--- config.mk ---
export PLATFORM = asap7
export DESIGN_NAME = game_seq_ctrl
export DESIGN_NICKNAME = d
export VERILOG_FILES = /design/src/rtl/game_seq_ctrl.sv
export SDC_FILE = /design/constraint.sdc
export NUM_CORES = 1
export LEC_CHECK = 0
export ABC_AREA = 1
export BUFFER_PORTS_ARGS = -buffer_cell BUFx2_ASAP7_75t_R
export CORE_MARGIN = 1.2
export CORE_UTILIZATION = 45
export CORNER = BC
export CTS_CLUSTER_SIZE = 12
export DETAILED_ROUTE_END_ITERATION = 6
export PLACE_DENSITY = 0.63
export SLEW_MARGIN = 40
export SYNTH_ARGS = -nofsm -noshare
export SYNTH_HDL_FRONTEND = slang
export SYNTH_SLANG_ARGS = --single-unit
export TNS_END_PERCENT = 100
--- constraint.sdc ---
# times in ps, capacitances in fF
create_clock -name clk_65M -period 280 [get_ports clk_65M]
set_clock_uncertainty 5 [all_clocks]
set_input_delay 14 -clock clk_65M [delete_from_list [all_inputs] [get_ports clk_65M]]
set_output_delay 14 -clock clk_65M [all_outputs]
set_load 1 [all_outputs]
--- src/rtl/game_seq_ctrl.sv ---
// game_seq_ctrl: frame-tick game-flow sequencer (countdown, staged attacker release, lives, survival timer, end screen)
module game_seq_ctrl #(
    parameter int unsigned FRAMES_PER_SEC = 60,
    parameter int unsigned COUNT_FROM     = 3,
    parameter int unsigned LIVES          = 3,
    parameter int unsigned HIT_FRAMES     = 90,
    parameter int unsigned RELEASE_FRAMES = 120,
    parameter int unsigned SURVIVE_SEC    = 60
) (
    input  logic       clk_65M,
    input  logic       clear,
    input  logic       frame_tick,
    input  logic       game_start,
    input  logic [5:0] atk_over,
    output logic [2:0] state,
    output logic       game_stop,
    output logic [5:0] atk_en,
    output logic [3:0] count_digit,
    output logic [1:0] lives,
    output logic [7:0] time_left,
    output logic       show_thumbup,
    output logic       show_thumbdown
);
    typedef enum logic [2:0] {IDLE = 3'd0, COUNTDOWN = 3'd1, PLAY = 3'd2, HIT = 3'd3, WIN = 3'd4, LOSE = 3'd5} state_e;
    localparam logic [15:0] SEC_LAST = 16'(FRAMES_PER_SEC - 1);
    localparam logic [15:0] HIT_LAST = 16'(HIT_FRAMES - 1);
    localparam logic [15:0] REL_LAST = 16'(RELEASE_FRAMES - 1);
    localparam logic [3:0]  DIGIT0   = 4'(COUNT_FROM);
    localparam logic [1:0]  LIVES0   = 2'(LIVES);
    localparam logic [7:0]  TIME0    = 8'(SURVIVE_SEC);
    state_e      state_q, state_d;
    logic [15:0] frame_cnt_q, frame_cnt_d, rel_cnt_q, rel_cnt_d;
    logic [2:0]  rel_idx_q, rel_idx_d;
    logic [5:0]  atk_en_q, atk_en_d;
    logic [3:0]  digit_q, digit_d;
    logic [1:0]  lives_q, lives_d;
    logic [7:0]  time_q, time_d;
    logic        go_idle;
    always_comb begin
        state_d     = state_q;
        frame_cnt_d = frame_cnt_q;
        rel_cnt_d   = rel_cnt_q;
        rel_idx_d   = rel_idx_q;
        atk_en_d    = atk_en_q;
        digit_d     = digit_q;
        lives_d     = lives_q;
        time_d      = time_q;
        go_idle     = 1'b0;
        case (state_q)
            IDLE: begin
                go_idle = !game_start;
                if (game_start) begin
                    state_d     = COUNTDOWN;
                    digit_d     = DIGIT0;
                    frame_cnt_d = '0;
                    time_d      = TIME0;
                end
            end
            COUNTDOWN: begin
                if (frame_tick) begin
                    frame_cnt_d = (frame_cnt_q == SEC_LAST) ? '0 : frame_cnt_q + 16'd1;
                    if (frame_cnt_q == SEC_LAST) begin
                        digit_d = (digit_q > 4'd1) ? digit_q - 4'd1 : 4'd0;
                        if (digit_q <= 4'd1) begin
                            state_d   = PLAY;
                            atk_en_d  = 6'b000001;
                            rel_idx_d = 3'd1;
                            rel_cnt_d = '0;
                        end
                    end
                end
            end
            PLAY: begin
                // A hit pre-empts both the release and the timer expiry in the same cycle
                if (|atk_over) begin
                    state_d     = HIT;
                    lives_d     = (lives_q != 2'd0) ? lives_q - 2'd1 : 2'd0;
                    atk_en_d    = '0;
                    frame_cnt_d = '0;
                end else if (frame_tick) begin
                    rel_cnt_d = (rel_cnt_q == REL_LAST) ? '0 : rel_cnt_q + 16'd1;
                    if (rel_cnt_q == REL_LAST && rel_idx_q < 3'd6) begin
                        atk_en_d  = atk_en_q | (6'b000001 << rel_idx_q);
                        rel_idx_d = rel_idx_q + 3'd1;
                    end
                    frame_cnt_d = (frame_cnt_q == SEC_LAST) ? '0 : frame_cnt_q + 16'd1;
                    if (frame_cnt_q == SEC_LAST) begin
                        time_d  = (time_q != 8'd0) ? time_q - 8'd1 : 8'd0;
                        state_d = (time_q <= 8'd1) ? WIN : PLAY;
                    end
                end
            end
            HIT: begin
                if (frame_tick) begin
                    frame_cnt_d = (frame_cnt_q == HIT_LAST) ? '0 : frame_cnt_q + 16'd1;
                    if (frame_cnt_q == HIT_LAST) begin
                        state_d = (lives_q == 2'd0) ? LOSE : COUNTDOWN;
                        digit_d = (lives_q == 2'd0) ? digit_q : DIGIT0;
                    end
                end
            end
            WIN, LOSE: go_idle = game_start;
            default:   go_idle = 1'b1;
        endcase
        if (go_idle) begin
            state_d     = IDLE;
            frame_cnt_d = '0;
            rel_cnt_d   = '0;
            rel_idx_d   = '0;
            atk_en_d    = '0;
            digit_d     = '0;
            lives_d     = LIVES0;
            time_d      = TIME0;
        end
    end
    always_ff @(posedge clk_65M) begin
        if (clear) begin
            state_q     <= IDLE;
            frame_cnt_q <= '0;
            rel_cnt_q   <= '0;
            rel_idx_q   <= '0;
            atk_en_q    <= '0;
            digit_q     <= '0;
            lives_q     <= LIVES0;
            time_q      <= TIME0;
        end else begin
            state_q     <= state_d;
            frame_cnt_q <= frame_cnt_d;
            rel_cnt_q   <= rel_cnt_d;
            rel_idx_q   <= rel_idx_d;
            atk_en_q    <= atk_en_d;
            digit_q     <= digit_d;
            lives_q     <= lives_d;
            time_q      <= time_d;
        end
    end
    assign state          = state_q;
    assign game_stop      = (state_q != PLAY);
    assign atk_en         = atk_en_q;
    assign count_digit    = digit_q;
    assign lives          = lives_q;
    assign time_left      = time_q;
    assign show_thumbup   = (state_q == WIN);
    assign show_thumbdown = (state_q == LOSE);
endmodule
--- asap7_excerpts/config.mk ---
# Excerpt of asap7/config.mk
# A value set with ?= is a default, which the design's own settings replace.
export DONT_USE_CELLS          = *x1p*_ASAP7* *xp*_ASAP7*
export DONT_USE_CELLS          += SDF* ICG*
export IO_PLACER_H             ?= M4
export IO_PLACER_V             ?= M5
export MIN_ROUTING_LAYER       ?= M2
export MIN_CLK_ROUTING_LAYER   ?= M4
export MAX_ROUTING_LAYER       ?= M7
--- asap7_excerpts/tech.lef ---
# Excerpt of asap7/lef/asap7_tech_1x_201209.lef
LAYER M1
  TYPE ROUTING ;
  DIRECTION VERTICAL ;
  PITCH 0.036 ;
  WIDTH 0.018 ;
END M1
LAYER M2
  TYPE ROUTING ;
  DIRECTION HORIZONTAL ;
  WIDTH 0.018 ;
  PITCH 0.045 0.036 ;
END M2
LAYER M3
  TYPE ROUTING ;
  DIRECTION VERTICAL ;
  PITCH 0.036 ;
  WIDTH 0.018 ;
END M3
LAYER M4
  TYPE ROUTING ;
  DIRECTION HORIZONTAL ;
  PITCH 0.048 ;
  WIDTH 0.024 ;
END M4
LAYER M5
  TYPE ROUTING ;
  DIRECTION VERTICAL ;
  PITCH 0.048 ;
  WIDTH 0.024 ;
END M5
LAYER M6
  TYPE ROUTING ;
  DIRECTION HORIZONTAL ;
  PITCH 0.064 ;
  WIDTH 0.032 ;
END M6
LAYER M7
  TYPE ROUTING ;
  DIRECTION VERTICAL ;
  PITCH 0.064 ;
  WIDTH 0.032 ;
  TYPE ROUTING ;
  DIRECTION VERTICAL ;
END M7
# Excerpt of asap7/lef/asap7sc7p5t_28_R_1x_220121a.lef
SITE asap7sc7p5t
  CLASS CORE ;
  SIZE 0.054 BY 0.270 ;
END asap7sc7p5t
--- asap7_excerpts/setRC.tcl ---
# Excerpt of asap7/setRC.tcl
# kohm/um and fF/um, for estimates until the routed wires are extracted.
set_layer_rc -layer M2 -resistance 4.62311E-02 -capacitance 1.84542E-01
set_layer_rc -layer M3 -resistance 3.63251E-02 -capacitance 1.53955E-01
set_layer_rc -layer M4 -resistance 2.03083E-02 -capacitance 1.89434E-01
set_layer_rc -layer M5 -resistance 1.93005E-02 -capacitance 1.71593E-01
set_layer_rc -layer M6 -resistance 1.18619E-02 -capacitance 1.76146E-01
set_layer_rc -layer M7 -resistance 1.25311E-02 -capacitance 1.47030E-01
set_wire_rc -signal -resistance 3.23151E-02 -capacitance 1.73323E-01
set_wire_rc -clock -resistance 5.13971E-02 -capacitance 1.44549E-01
--- asap7_excerpts/cells.lib ---
/* Excerpt of the cell library that the flow read, with its values unchanged. Cells: for some kinds
   of gate, the type with the most total area after synthesis (run 1). Some cells of the worst setup
   path after layout (run 1) are included. Some of that path's arcs have their delay table, in full.
   The other tables are samples, cut to their first index points. All files have the units and
   conditions of the first. Other cells, attributes and tables are omitted. */
/* asap7/lib/NLDM/asap7sc7p5t_AO_RVT_FF_nldm_211120.lib.gz */
library (asap7sc7p5t_AO_RVT_FF_nldm_211120) {
  delay_model : table_lookup;
  capacitive_load_unit (1,ff);
  leakage_power_unit : "1pW";
  time_unit : "1ps";
  voltage_unit : "1V";
  input_threshold_pct_fall : 50;
  input_threshold_pct_rise : 50;
  nom_temperature : 0;
  nom_voltage : 0.77;
  output_threshold_pct_fall : 50;
  output_threshold_pct_rise : 50;
  slew_lower_threshold_pct_fall : 10;
  slew_lower_threshold_pct_rise : 10;
  slew_upper_threshold_pct_fall : 90;
  slew_upper_threshold_pct_rise : 90;
  operating_conditions (PVT_0P77V_0C) {
    process : 1;
    temperature : 0;
    voltage : 0.77;
  }
  cell (AOI21x1_ASAP7_75t_R) {
    area : 0.11664;
    leakage_power () {
      value : 80.7926;
    }
    pin (Y) {
      direction : output;
      function : "(!A1 * !B) + (!A2 * !B)";
      max_capacitance : 23.04;
    }
    pin (A1) {
      direction : input;
      capacitance : 1.23979;
    }
    pin (A2) {
      direction : input;
      capacitance : 1.08977;
    }
    pin (B) {
      direction : input;
      capacitance : 1.24162;
    }
  }
}
/* asap7/lib/NLDM/asap7sc7p5t_OA_RVT_FF_nldm_211120.lib.gz */
library (asap7sc7p5t_OA_RVT_FF_nldm_211120) {
  lu_table_template (delay_template_7x7_x1) {
    variable_1 : input_net_transition;
    variable_2 : total_output_net_capacitance;
  }
  cell (OAI21x1_ASAP7_75t_R) {
    area : 0.11664;
    pin (Y) {
      direction : output;
      function : "(!A1 * !A2) + (!B)";
      max_capacitance : 46.08;
      timing () {
        related_pin : "A2";
        timing_sense : negative_unate;
        timing_type : combinational;
        cell_rise (delay_template_7x7_x1) {
          index_1 ("5, 10, 20, 40, 80, 160, 320");
          index_2 ("0.72, 1.44, 2.88, 5.76, 11.52, 23.04, 46.08");
          values ( \
            "7.62249, 9.5004, 13.1941, 20.5259, 35.1274, 64.3086, 122.646", \
            "8.79694, 10.7015, 14.4116, 21.754, 36.3768, 65.5727, 123.861", \
            "10.6223, 12.7978, 16.8088, 24.1873, 38.8103, 68.0325, 126.366", \
            "13.2696, 15.9262, 20.5735, 28.794, 43.4584, 72.717, 131.206", \
            "17.2274, 20.5181, 26.2519, 36.0986, 52.9224, 82.4706, 140.835", \
            "23.354, 27.4966, 34.5892, 46.7621, 66.4664, 100.974, 160.968", \
            "32.9131, 38.2257, 47.4283, 62.7154, 87.3468, 128.026, 197.173" \
          );
        }
      }
    }
    pin (A1) {
      direction : input;
      capacitance : 1.23921;
    }
    pin (A2) {
      direction : input;
      capacitance : 1.07892;
    }
    pin (B) {
      direction : input;
      capacitance : 1.37889;
    }
  }
}
/* asap7/lib/NLDM/asap7sc7p5t_SIMPLE_RVT_FF_nldm_211120.lib.gz */
library (asap7sc7p5t_SIMPLE_RVT_FF_nldm_250407) {
  lu_table_template (delay_template_7x7) {
    variable_1 : input_net_transition;
    variable_2 : total_output_net_capacitance;
  }
  power_lut_template (power_template_7x7) {
    variable_1 : input_transition_time;
    variable_2 : total_output_net_capacitance;
  }
  cell (NAND2x1_ASAP7_75t_R) {
    area : 0.08748;
    cell_leakage_power : 73.0228;
    leakage_power () {
      value : 73.0228;
    }
    pin (Y) {
      direction : output;
      function : "(!A) + (!B)";
      max_capacitance : 46.08;
      internal_power () {
        related_pin : "B";
        rise_power (power_template_7x7) {
          index_1 ("5, 10, 20");
          index_2 ("0.72, 1.44");
          values ( \
            "0.258992, 0.283162", \
            "0.236216, 0.257186", \
            "0.228164, 0.240709" \
          );
        }
      }
    }
    pin (A) {
      direction : input;
      capacitance : 1.07898;
    }
    pin (B) {
      direction : input;
      capacitance : 1.08055;
    }
  }
  cell (NAND2x2_ASAP7_75t_R) {
    area : 0.1458;
    pin (Y) {
      direction : output;
      function : "(!A) + (!B)";
      max_capacitance : 92.16;
      timing () {
        related_pin : "B";
        timing_sense : negative_unate;
        timing_type : combinational;
        cell_fall (delay_template_7x7) {
          index_1 ("5, 10, 20, 40, 80, 160, 320");
          index_2 ("1.44, 2.88, 5.76, 11.52, 23.04, 46.08, 92.16");
          values ( \
            "5.19586, 6.74077, 9.7204, 15.5943, 27.2733, 50.5912, 97.2108", \
            "6.33679, 8.18775, 11.2237, 17.1119, 28.8092, 52.1383, 98.758", \
            "7.66387, 10.1078, 13.9841, 20.1783, 31.9038, 55.2383, 101.869", \
            "9.16517, 12.4305, 17.5801, 25.558, 38.0818, 61.4642, 108.167", \
            "10.6479, 14.888, 21.7986, 32.4248, 48.6971, 73.8867, 120.57", \
            "11.4928, 17.1735, 26.2761, 40.5253, 62.1803, 94.8745, 145.462", \
            "10.3385, 17.9382, 30.049, 48.7805, 77.8976, 121.511, 187.362" \
          );
        }
      }
    }
    pin (A) {
      direction : input;
      capacitance : 2.09909;
    }
    pin (B) {
      direction : input;
      capacitance : 2.22176;
    }
  }
  cell (NOR2x1_ASAP7_75t_R) {
    area : 0.08748;
    cell_leakage_power : 45.8729;
    leakage_power () {
      value : 45.8729;
    }
    pin (Y) {
      direction : output;
      function : "(!A * !B)";
      max_capacitance : 46.08;
    }
    pin (A) {
      direction : input;
      capacitance : 1.08944;
    }
    pin (B) {
      direction : input;
      capacitance : 1.10419;
    }
  }
  cell (NOR2x2_ASAP7_75t_R) {
    area : 0.1458;
    pin (Y) {
      direction : output;
      function : "(!A * !B)";
      max_capacitance : 92.16;
      timing () {
        related_pin : "B";
        timing_sense : negative_unate;
        timing_type : combinational;
        cell_fall (delay_template_7x7) {
          index_1 ("5, 10, 20, 40, 80, 160, 320");
          index_2 ("1.44, 2.88, 5.76, 11.52, 23.04, 46.08, 92.16");
          values ( \
            "5.86813, 7.70801, 11.1926, 17.9782, 31.4243, 58.2218, 111.784", \
            "7.20706, 9.18673, 12.7118, 19.545, 33.0224, 59.8424, 113.377", \
            "8.93499, 11.553, 15.7468, 22.679, 36.2024, 63.0602, 116.682", \
            "11.2469, 14.6501, 20.1329, 28.7236, 42.6161, 69.531, 123.135", \
            "14.3224, 18.793, 26.023, 37.358, 54.6758, 82.4575, 136.105", \
            "18.4472, 24.3319, 33.7411, 48.7668, 71.5415, 106.529, 162.142", \
            "23.7494, 31.6237, 44.0818, 63.6772, 93.9787, 140.067, 210.148" \
          );
        }
      }
    }
    pin (A) {
      direction : input;
      capacitance : 2.10831;
    }
    pin (B) {
      direction : input;
      capacitance : 2.22658;
    }
  }
}
/* asap7/lib/NLDM/asap7sc7p5t_SEQ_RVT_FF_nldm_220123.lib */
library (asap7sc7p5t_SEQ_RVT_FF_nldm_220123) {
  power_lut_template (passive_power_template_7x1) {
    variable_1 : input_transition_time;
  }
  cell (DFFHQNx1_ASAP7_75t_R) {
    area : 0.2916;
    leakage_power () {
      value : 150.698;
    }
    pin (QN) {
      direction : output;
      function : "IQN";
      max_capacitance : 46.08;
    }
    pin (CLK) {
      direction : input;
      capacitance : 0.52201;
      internal_power () {
        when : "(!D * !QN)";
        fall_power (passive_power_template_7x1) {
          index_1 ("5, 10");
          values ( \
            "0.729938, 0.724046" \
          );
        }
      }
    }
    pin (D) {
      direction : input;
      capacitance : 0.62135;
    }
    ff (IQN,IQNN) {
      clocked_on : "CLK";
      next_state : "!D";
    }
  }
}
# --- Word-level counts from Yosys, hierarchy flattened ---
# Cells that the tools add are included.
totals:
  input_bits: 10
  word_cells: 121
  regBits: 58
op_classes:
  add_sub_neg: 6
  n_lt_le_gt_ge: 4
  bitwise: 1
  muxes: 56
  n_eq_ne: 23
  shift: 1
  n_reduce_logical: 22
ops:
  columns: ["cell", "n"]
  rows:
  - ["16-bit 2-to-1 mux", 12]
  - ["16-bit case mux with 4 select lines", 1]
  - ["3-bit 2-to-1 mux", 17]
  - ["8-bit 2-to-1 mux", 5]
  - ["6-bit 2-to-1 mux", 6]
  - ["16-bit by 1-bit adder with 16-bit output (second input constant)", 2]
  - ["16-bit by 7-bit equality test with 1-bit output (second input constant)", 2]
  - ["16-bit case mux with 2 select lines", 1]
  - ["4-bit 2-to-1 mux", 7]
  - ["2-bit inequality test (second input constant)", 11]
  - ["16-bit by 6-bit equality test with 1-bit output (second input constant)", 1]
  - ["8-bit case mux with 2 select lines", 1]
  - ["7-bit AND reduction", 2]
  - ["3-bit case mux with 4 select lines", 1]
  - ["4-bit case mux with 3 select lines", 1]
  - ["6-bit case mux with 2 select lines", 1]
  - ["6-bit AND reduction", 2]
  - ["3-bit inequality test (second input constant)", 3]
  - ["9-bit AND reduction", 1]
  - ["8-bit by 1-bit <= comparator with 1-bit output (second input constant)", 1]
  - ["8-bit nonzero test", 1]
  - ["8-bit by 1-bit subtractor with 8-bit output (second input constant)", 1]
  - ["3-bit by 2-bit equality test with 1-bit output (second input constant)", 2]
  - ["3-bit equality test (second input constant)", 2]
  - ["26 further kinds", 29]

# --- Longest topological paths before layout ---
# Gate-level depths: netlist (run 1).
logic_depth:
  ltp_word: 6
  depth_mapped: 12
  depth_no_buf: 11

# --- Least setup slack after synthesis (run 1) ---
# Ideal clock, no wire load.
synth_path:
  path_kind: "register to register"
  startpoint: "register frame_cnt_q[0]"
  endpoint: "register digit_q[0], in the netlist count_digit[0]"
  setup_slack_ps: 48.4
  setup_ps: 13.9
  path_buffers: 1
  t_required_ps: 261.1
  path_stages_with_launch: 10
  period_less_slack_ps: 231.6
  arrival_ps: 212.7
  cell_sequence: "DFFHQNx1 -> NOR2x1 -> AND2x2 -> NAND2x1 -> NOR2x1 -> NOR2x1 -> NOR2x1 -> BUFx3 -> AO21x1 -> AOI21x1"
synth_between:
  elab_chain_cells: 3
synth_lines:
  columns: ["element", "line_no", "rtl"]
  rows:
  - ["start: declaration", "32", "logic [15:0] frame_cnt_q, frame_cnt_d, rel_cnt_q, rel_cnt_d;"]
  - ["start signal: assignment", "128", "frame_cnt_q <= frame_cnt_d;"]
  - ["16-bit by 7-bit equality test with 1-bit output / 16-bit by 6-bit equality test with 1-bit output (equally long branches)", "96, 62", null]
  - ["2-bit inequality test (no line)", null, null]
  - ["7-bit AND reduction (no line) *", null, null]
  - ["end signal: assignment", "132", "digit_q <= digit_d;"]
  - ["end: declaration", "35", "logic [3:0] digit_q, digit_d;"]
# Mark *: on every way between the ends. The rest lies on a longest branch, timed or not.
# A chain may end at the register's enable or synchronous reset.

# --- Worst setup path in the final report (run 1) ---
layout_path:
  startpoint: "register state_q[2], in the netlist state[2]"
  endpoint: "register frame_cnt_q[2]"
layout_between:
  elab_chain_cells: 4
layout_lines:
  columns: ["element", "line_no", "rtl"]
  rows:
  - ["start: declaration", "31", "state_e state_q, state_d;"]
  - ["start signal: assignment", "127", "state_q <= state_d;"]
  - ["3-bit by 2-bit equality test with 1-bit output, or another cell as far along", "49", "case (state_q)"]
  - ["3-bit OR reduction (no line) / 2-bit OR reduction (equally long branches)", null, null]
  - ["1-bit case mux with 3 select lines", "49", null]
  - ["2-bit OR reduction (no line)", null, null]
# Parallel ways exist; a longest one is shown, timed or not.

# --- Cells and area after synthesis (run 1), for the excerpt's cell types ---
synth_cell_usage:
  columns: ["cell", "n", "area_um2"]
  rows:
  - ["DFFHQNx1", 58, 16.913]
  - ["NAND2x1", 99, 8.661]
  - ["AOI21x1", 56, 6.532]
  - ["NOR2x1", 65, 5.686]
  - ["OAI21x1", 33, 3.849]
  - ["NOR2x2", 7, 1.021]
  - ["NAND2x2", 4, 0.583]
  - ["types not in the excerpt (22)", 255, 23.795]
  - ["total", 577, 67.039]

# --- Slew, load and delay along the final worst setup path (run 1) ---
# Loads are pin plus wire capacitance. Wire resistance can move a delay away from a plain table lookup.
layout_launch:
  path_kind: "register to register"
  launch_clk_at_ps: 45.6
layout_arcs:
  columns: ["cell", "pins", "edge_in_out", "wire_delay_in_ps", "input_slew_ps", "output_load_fF", "arc_delay_ps", "t_out_ps"]
  rows:
  - ["DFFHQNx1", "CLK->QN", "rise->fall", 0.0, 15.2, 6.93, 56.2, 101.8]
  - ["INVx5", "A->Y", "fall->rise", 0.3, 45.2, 5.62, 14.0, 116.1]
  - ["NOR2x2", "B->Y", "rise->fall", 0.3, 17.4, 4.24, 12.7, 129.1]
  - ["NAND2x2", "B->Y", "fall->rise", 0.3, 24.1, 14.67, 28.7, 158.1]
  - ["INVx4", "A->Y", "rise->fall", 3.6, 60.2, 4.40, 12.2, 173.9]
  - ["NAND2x1", "A->Y", "fall->rise", 0.3, 17.4, 3.54, 19.5, 193.6]
  - ["NAND2x1", "B->Y", "rise->fall", 0.4, 30.0, 4.20, 18.7, 212.7]
  - ["OAI21x1", "A2->Y", "fall->rise", 0.3, 26.9, 2.28, 16.3, 229.3]
  - ["NAND2x2", "B->Y", "rise->fall", 0.2, 26.0, 9.97, 19.3, 248.8]
  - ["INVx3", "A->Y", "fall->rise", 1.0, 34.7, 5.82, 16.2, 266.0]
  - ["NAND2x1", "B->Y", "rise->fall", 0.4, 20.3, 1.22, 9.2, 275.6]
  - ["AOI21x1", "A2->Y", "fall->rise", 0.1, 11.8, 0.78, 9.3, 285.0]
layout_capture:
  arrival_ps: 285.1
  t_required_ps: 308.6
  setup_slack_ps: 23.6

==> results by group, run 1 <==
Setup path
  • Reg-to-reg critical path startpoint: state[2]
  • Critical path class: flop to flop
  • CP max FO: 10
  • FF-to-FF path depth: 11
  • Worst EP required: 309 ps
  • Critical path capture point type: flop
  • Critical path startpoint category: flop
  • Arrival @ worst endpoint: 285 ps
  • CP startpoint: state[2]

Cells and area
  • Antenna Cells: 0
  • Most frequent cells in the layout: NAND2x1 (99), INVx1 (67), NOR2x1 (65)
  • Final Non-Filler Cells: 703
  • Multi-input logic area: 44.8 um2
  • Most common cell after layout, fill and taps aside: NAND2x1
  • Reg area: 16.9 um2
  • Fraction of layout cells with a size suffix above 1: 0.210
  • Number of nets in the layout: 621
  • Layout fillers: 815
  • Area growth, synth to finish: 8.59%

Timing
  • Sum Neg Setup Slack: 0 ps
  • RSZ-0062 raised after global routing: no
  • Fmax: 3.90 GHz
  • Slew HR: 0.745
  • Final setup vio count: 0
  • Slew Viols, Final: 0
  • Actual slew at the worst max-slew pin: 81.6 ps
  • Final hold violation count: 0
  • Tcrit/Tclk final: 0.916
  • Post-layout min period: 256 ps

Floorplanning
  • # rows: 44
  • Core area: 144 um2
  • DIE AREA: 213 um2
  • Initial Utilization: 0.464
  • Die W: 14.6 um
  • Die height: 14.6 um
  • Num ports: 36

Clocking
  • TritonCTS clock tree: built
  • Hold buffers post-CTS: 0
  • H-Tree Depth: 3
  • CTS max path bufs: 2
  • Worst-skew pair later-pin latency: 46 ps
  • CTS resizes: 0
  • Number of post-CTS setup repair buffers: 0
  • CTS Sinks: 58
  • CTS buffer count: 9
  • Clk pin slew, worst setup/hold paths: 15 ps
  • CTS root buffer: BUFx4

GRT
  • Gr ovfl total: 0
  • Gr usage total: 0.0758
  • First-pass GRT wire length: 2090 um
  • Largest net degree at the start of global routing: 19
  • Vias in the first global route: 4,595

Route
  • Vias: 4,709
  • # DRC: 0
  • Post-route ant nets: 0
  • Wire per inst: 1.79 um
  • DRT Pass-1 Iters: 3
  • Final wirelength: 1260 um
  • Iteration-0 DRC Markers: 62
  • Vias per cell: 6.70

Logic synthesis
  • Post-Syn Nets: 587
  • XOR/XNOR share of the synthesized area: 0.0359
  • Synth area leaders: DFFHQNx1 (25%), NAND2x1 (13%), AOI21x1 (9.7%), NOR2x1 (8.5%), NAND3x1 (6.9%)
  • Register area share after synthesis: 0.252
  • Compound-Gate Fraction of Synth Area: 0.229
  • Synth area leader: DFFHQNx1
  • Post-Synthesis Cells: 577
  • Adder-cell share of the synthesized area: 0
  • Yosys warns: 1
  • Simple-Gate Fraction of Synth Area: 0.404
  • Seq cells post-synth: 58
  • Synth cell types: 29
  • Avg Cell Area, Syn: 0.116 um2
  • Synthesized area: 67.0 um2
  • Share of the synthesized area in the top cell type: 0.252
  • Largest family of logic cells by synthesized area: simple AND/OR/NAND/NOR gates

Placement
  • Dpl cells: 688
  • Dpl hpwl: 972 um
  • RePlAce Congestion: 0.551
  • IO Port Bufs: 35

Power and ir drop
  • Sequential power share: 0.418
  • Sw frac: 0.348
  • Leak: 45.4 nW
  • Pwr dens: 10,900 nW/um2
  • Internal power: 0.518 mW
  • Clock share of power: 0.317
  • P_sw: 0.276 mW
  • Logic pwr share: 0.265
  • Maximum VDD drop: 0.00259 V
  • Final Power: 0.794 mW

Min path
  • Hold Path Stages: 4
  • Worst min-delay path startpoint: frame_tick
  • Class of the tightest hold or removal check: primary input to flop

Status
  • Status: complete, no violations

Run
  • MaxCap Viol Count: 0
sequential cells by signal, indices dropped and copies added, names as in the netlist:
signal       flops
rel_cnt_q       16
atk_en           6
rel_idx_q        3
count_digit      4
time_left        8
state            3
frame_cnt_q     16
lives            2
synth_stat cells:
cell,count
AND2x2,16
AND3x1,24
AND4x1,6
AO21x1,36
AOI211x1,1
AOI21x1,56
BUFx2,14
BUFx3,4
BUFx6f,3
DFFHQNx1,58
INVx1,68
INVx2,2
INVx3,2
INVx4,2
INVx5,1
NAND2x1,99
NAND2x2,4
NAND3x1,29
NAND3x2,1
NOR2x1,65
NOR2x2,7
NOR3x1,6
NOR3x2,1
OA21x2,16
OAI21x1,33
OR2x2,2
OR4x1,5
OR5x1,1
XOR2x2,15
critical path: stages (launching register included):
cell and delay (ps):
DFFHQNx1 56, INVx5 14, NOR2x2 13, NAND2x2 29, INVx4 12, NAND2x1 19, NAND2x1 19, OAI21x1 16
NAND2x2 19, INVx3 16, NAND2x1 9, AOI21x1 9
path summary, 6_finish.rpt:
path	endpoint	slack [ps]
worst min-delay path	frame_cnt_q[15]	9
worst max register to register	frame_cnt_q[2]	24
worst max-delay path	frame_cnt_q[2]	24
worst min register to register	time_left[7]	33
cell type report:
class | instances | area share
Inverter | 75 | 0.0485
Sequential cell | 58 | 0.232
Tap cell | 88 | 0.0352
Multi-Input combinational cell | 423 | 0.615
Clock buffer | 14 | 0.0216
Timing Repair Buffer | 44 | 0.0459
Clock inverter | 1 | 0.00100
per-stage QoR:
step,utilization,setup slack [ps],area [um2],hold WS (ps)
after floorplan,-,48.4,67.0,30.4
after global placement,0.493,29.2,71.2,32.1
after detailed placement,0.493,25.8,71.2,32.5
after CTS,0.504,25.4,72.8,8.16
after global routing,0.504,13.6,72.8,8.82
final,0.504,23.6,72.8,9.21
power groups by stage:
stage	clock network (mW)	registers, mW	logic, mW
after global routing	0.266	0.332	0.220
after CTS	0.255	0.332	0.211
after detailed placement	0	0.343	0.211
final	0.252	0.332	0.210
after global placement	0	0.343	0.210
after floorplan	0	0.339	0.192
cells by family (layout without fill, tap and decap cells):
group / after synthesis / count (layout)
xor gates and xnor gates: 15 / 15
AOI/OAI and AO/OA: 142 / 142
DFF: 58 / 58
and+or+nand+nor: 266 / 266
buffers and inverters: 96 / 134
per-layer routing:
layer | track usage | part of all wire | wire (um) | up-vias
M7 | 0 | 0 | 0 | -
M6 | 0 | 0 | 0 | 0
M5 | 0.0264 | 0.033 | 42 | 0
M4 | 0.0147 | 0.040 | 50 | 44
M3 | 0.157 | 0.51 | 636 | 152
M2 | 0.168 | 0.42 | 527 | 2581
M1 | - | - | - | 1932
(Power assumes the default switching activity.)
==> run 2, diff against run 1 <==
- CORE_UTILIZATION: 45 -> 60
- PLACE_DENSITY: 0.63 -> 0.8
==> results by group, run 2 (synthesized netlist as in run 1, its figures left out) <==
Floorplanning
  • # rows: 38 (-14%)
  • Num ports: 36 (unchanged)
  • Core area: 107 um2 (-26%)
  • Die W: 13.0 um (-11%)
  • Initial Utilization: 0.624 (+0.159)
  • DIE AREA: 168 um2 (-21%)
  • Die height: 13.0 um (-11%)

Setup path
  • Critical path startpoint category: flop
  • FF-to-FF path depth: 8 (-3)
  • Worst EP required: 309 ps (about the same)
  • CP max FO: 14 (+4)
  • Critical path capture point type: flop
  • Critical path class: flop to flop
  • Arrival @ worst endpoint: 284 ps (about the same)

Cells and area
  • Fraction of layout cells with a size suffix above 1: 0.209 (-0.000341)
  • Antenna Cells: 0 (unchanged)
  • Area growth, synth to finish: 7.68%
  • Most common cell after layout, fill and taps aside: NAND2x1
  • Number of nets in the layout: 621 (unchanged)
  • Final Non-Filler Cells: 692 (-1.6%)
  • Most frequent cells in the layout: NAND2x1 (99), INVx1 (68), NOR2x1 (65)

Timing
  • Post-layout min period: 255 ps (-1.80 ps)
  • Tcrit/Tclk final: 0.909 (-0.00642)
  • Final setup vio count: 0 (unchanged)
  • Final hold violation count: 0 (unchanged)
  • Final Worst Setup Slack: 25.4 ps (+1.80 ps)
  • Actual slew at the worst max-slew pin: 80.7 ps (-0.921 ps)
  • Slew HR: 0.748 (+0.00288)
  • Slew Viols, Final: 0 (unchanged)
  • Fmax: 3.93 GHz (+0.71%)
  • RSZ-0062 raised after global routing: no
  • Sum Neg Setup Slack: 0 ps (unchanged)

Route
  • Wire per inst: 1.70 um (-4.7%)
  • Vias: 4,714 (+0.11%)
  • Vias per cell: 6.81 (+1.7%)
  • DRT Pass-1 Iters: 3 (unchanged)
  • Final wirelength: 1180 um (-6.2%)
  • Iteration-0 DRC Markers: 77 (+24%)
  • # DRC: 0 (unchanged)
  • Post-route ant nets: 0 (unchanged)

Run
  • MaxCap Viol Count: 0 (unchanged)

GRT
  • Largest net degree at the start of global routing: 32 (+13)
  • Vias in the first global route: 4,419 (-3.8%)
  • Gr usage total: 0.0902 (+0.0144)
  • First-pass GRT wire length: 2000 um (-4.6%)
  • Gr ovfl total: 0 (unchanged)

Clocking
  • CTS Sinks: 58 (unchanged)
  • CTS resizes: 0 (unchanged)
  • Worst-skew pair later-pin latency: 46 ps (about the same)
  • H-Tree Depth: 3 (unchanged)
  • TritonCTS clock tree: built
  • Number of post-CTS setup repair buffers: 0 (unchanged)
  • CTS root buffer: BUFx2
  • Hold buffers post-CTS: 0 (unchanged)
  • CTS buffer count: 9 (unchanged)
  • CTS max path bufs: 2 (unchanged)
  • Clk pin slew, worst setup/hold paths: 21 ps (+5 ps)

Power and ir drop
  • Pwr dens: 10,300 nW/um2 (-5.5%)
  • Leak: 45.2 nW (-0.58%)
  • Maximum VDD drop: 0.00425 V (+64%)

Placement
  • RePlAce Congestion: 0.551 (about the same)
  • IO Port Bufs: 35 (unchanged)
  • DP Worst Slack: 32.6 ps (+6.77 ps)
  • Dpl hpwl: 910 um (-6.4%)
  • Dpl cells: 676 (-1.7%)

Min path
  • Class of the tightest hold or removal check: primary input to flop
  • Hold Path Stages: 4 (unchanged)

Status
  • Status: complete, no violations
run 2: path summary, 6_finish.rpt:
| check | startpoint | end | slack [ps] |
|---|---|---|---|
| min reg2reg | time_left[7] | time_left[7] | 33 |
| min | frame_tick | frame_cnt_q[14] | 7 |
| max reg2reg | state[1] | rel_cnt_q[8] | 25 |
| max | state[1] | rel_cnt_q[8] | 25 |
run 2: final cells by class:
cell class	count	area [um2]
inverter	75	3.51
multi-input combinational	423	44.8
timing repair buffer	44	3.40
clock inverter	1	0.0729
clock buffer	15	1.27
fill	607	35.3
sequential	58	16.9
tap	76	2.22
run 2: power by group:
group | internal [mW] | leakage, nW | switching (mW)
clock | 0.0873 | 0.875 | 0.118
combinational | 0.0637 | 34.9 | 0.146
sequential | 0.320 | 9.34 | 0.00926
total | 0.471 | 45.2 | 0.273
run 2: critical path, stage by stage (launching register included):
cell and delay [ps]:
DFFHQNx1 58, AND2x2 26, NAND2x1 34, NAND2x1 18, NAND3x2 23, NOR2x2 16, NAND2x2 34, NAND2x1 14
AOI21x1 10
run 2: per-stage QoR:
step                hold WS [ps]  cell area, um2  utilization  total power [mW]
floorplan                   30.4            67.0            -             0.531
CTS                         5.98            72.2        0.672             0.747
global route                6.41            72.2        0.672             0.765
global placement            32.7            70.8        0.659             0.551
finish                      7.21            72.2        0.672             0.744
detailed placement          32.6            70.8        0.659             0.552
run 2: routing by layer:
layer  vias up  share of wire  wire length, um  GRT usage
M1        1933              -                -          -
M2        2553           0.39              459      0.205
M3         192           0.51              600      0.183
M4          36          0.073               86     0.0217
M5           0          0.027               32     0.0292
M6           0              0                0          0
M7           -              0                0          0
==> run 3, diff against run 2 <==
- BUFFER_PORTS_ARGS: -buffer_cell BUFx2_ASAP7_75t_R -> default
- DONT_BUFFER_PORTS: default -> 1
- PLACE_DENSITY: 0.8 -> 0.77
==> results by group, run 3 (synthesized netlist as in run 1, its figures left out) <==
Status
  • Status: complete, no violations

GRT
  • Gr ovfl total: 0 (unchanged)
  • Largest net degree at the start of global routing: 23 (-28%)
  • First-pass GRT wire length: 2000 um (+0.20%)
  • Gr usage total: 0.0911 (+0.000930)
  • Vias in the first global route: 4,388 (-0.70%)

Setup path
  • Critical path startpoint category: flop
  • Critical path class: flop to flop
  • R2r setup slk: 24 ps (about the same)
  • Cell Chain, Critical Path: INVx4 > AND3x1 > NAND2x1 > NAND3x2 > NOR2x2 > NAND2x2 > NAND2x1 > AOI21x1
  • Top delay family on crit path: simple AND/OR/NAND/NOR gates
  • CP max FO: 14 (unchanged)
  • Arrival @ worst endpoint: 284 ps (about the same)
  • Buf+Inv Stages, Crit Path: 1 (+1)
  • Critical path capture point type: flop
  • Most frequent CP cell: NAND2x1
  • CP max-delay cell: DFFHQNx1
  • Crit-path max cell delay: 60 ps (+2 ps)
  • Worst EP required: 309 ps (about the same)

Timing
  • Final hold violation count: 0 (unchanged)
  • Sum Neg Setup Slack: 0 ps (unchanged)
  • Fmax: 3.91 GHz (-0.44%)
  • Post-layout min period: 256 ps (+1.13 ps)
  • Final setup vio count: 0 (unchanged)
  • Slew Viols, Final: 0 (unchanged)
  • Tcrit/Tclk final: 0.913 (+0.00403)
  • RSZ-0062 raised after global routing: no
  • Slew HR: 0.720 (-0.0280)
  • Actual slew at the worst max-slew pin: 89.6 ps (+8.95 ps)

Clocking
  • H-Tree Depth: 3 (unchanged)
  • TritonCTS clock tree: built
  • CTS resizes: 0 (unchanged)
  • CTS buffer count: 9 (unchanged)
  • CTS max path bufs: 2 (unchanged)
  • Hold buffers post-CTS: 2 (+2)
  • Worst-skew pair later-pin latency: 46 ps (about the same)
  • Number of post-CTS setup repair buffers: 0 (unchanged)
  • Clk pin slew, worst setup/hold paths: 21 ps (about the same)
  • CTS root buffer: BUFx2
  • CTS Sinks: 58 (unchanged)

Floorplanning
  • Die height: 13.0 um (unchanged)
  • Die W: 13.0 um (unchanged)
  • # rows: 38 (unchanged)
  • Num ports: 36 (unchanged)
  • Core area: 107 um2 (unchanged)
  • DIE AREA: 168 um2 (unchanged)
  • Initial Utilization: 0.624 (unchanged)

Placement
  • RePlAce Congestion: 0.525 (-4.8%)
  • IO Port Bufs: 0 (-100%)
  • Dpl cells: 640 (-5.3%)
  • Dpl hpwl: 927 um (+1.9%)

Route
  • Iteration-0 DRC Markers: 87 (+13%)
  • M3 routed WL: 611 um (+1.8%)
  • Wire length on M2: 449 um (-2.2%)
  • M4 WL: 86 um (unchanged)
  • Wire per inst: 1.81 um (+6.2%)
  • Vias: 4,615 (-2.1%)
  • Vias per cell: 7.02 (+3.1%)
  • Final wirelength: 1190 um (+0.85%)
  • DRT Pass-1 Iters: 4 (+1)
  • # DRC: 0 (unchanged)
  • Post-route ant nets: 0 (unchanged)

Power and ir drop
  • Final Power: 0.783 mW (+5.2%)
  • Maximum VDD drop: 0.00434 V (+2.3%)
  • Leak: 43.2 nW (-4.4%)
  • Pwr dens: 11,200 nW/um2 (+8.4%)

Cells and area
  • Fraction of layout cells with a size suffix above 1: 0.164 (-0.0459)
  • Final Non-Filler Cells: 657 (-5.1%)
  • Antenna Cells: 0 (unchanged)
  • Number of nets in the layout: 587 (-5.5%)
  • Most common cell after layout, fill and taps aside: NAND2x1
  • Most frequent cells in the layout: NAND2x1 (99), INVx1 (67), NOR2x1 (65)
  • Area growth, synth to finish: 4.46%
  • Layout fillers: 569 (-6.3%)

Min path
  • Class of the tightest hold or removal check: primary input to flop

Run
  • MaxCap Viol Count: 0 (unchanged)
run 3: power by group:
part           internal, mW  switching [mW]  leakage, nW
clock                 0.136           0.116         1.29
combinational        0.0573           0.144         32.5
sequential            0.320         0.00927         9.34
total                 0.513           0.269         43.2
run 3: path summary, 6_finish.rpt:
kind | end | startpoint | cells past startpoint
max reg2reg | rel_cnt_q[3] | state[0] | 8
min | frame_cnt_q[1] | clear | 4
max | rel_cnt_q[3] | state[0] | 8
min reg2reg | time_left[7] | time_left[7] | 1
run 3: per-stage QoR:
stage / setup slack [ps] / hold slack (ps) / utilization / cell area, um2
floorplan: 48.4 / 30.4 / - / 67.0
global placement: 28.8 / 31.8 / 0.635 / 68.2
global route: 13.7 / 1.79 / 0.652 / 70.0
CTS: 25.7 / 0.781 / 0.652 / 70.0
finish: 24.2 / 1.73 / 0.652 / 70.0
detailed placement: 28.3 / 32.3 / 0.635 / 68.2
run 3: final cells by class:
| cell class | instances | area, um2 | area share |
|---|---|---|---|
| multi-input cells | 423 | 44.8 | 0.640 |
| repair buffers | 10 | 0.904 | 0.0129 |
| clock buffers | 15 | 1.66 | 0.0237 |
| inverters | 75 | 3.53 | 0.0504 |
| flip-flops and latches | 58 | 16.9 | 0.242 |
| well taps | 76 | 2.22 | 0.0316 |
run 3: per-layer routing:
layer | global-route usage | up-vias | part of all wire
M1 | - | 1864 | -
M2 | 0.197 | 2490 | 0.38
M3 | 0.192 | 211 | 0.51
M4 | 0.0260 | 50 | 0.072
M5 | 0.0280 | 0 | 0.034
M6 | 0 | 0 | 0
M7 | 0 | - | 0
run 3: worst register-to-register path: stages, from the launching register on:
cell	delay (ps)
DFFHQNx1	60
INVx4	18
AND3x1	33
NAND2x1	28
NAND3x2	24
NOR2x2	17
NAND2x2	35
NAND2x1	15
AOI21x1	10
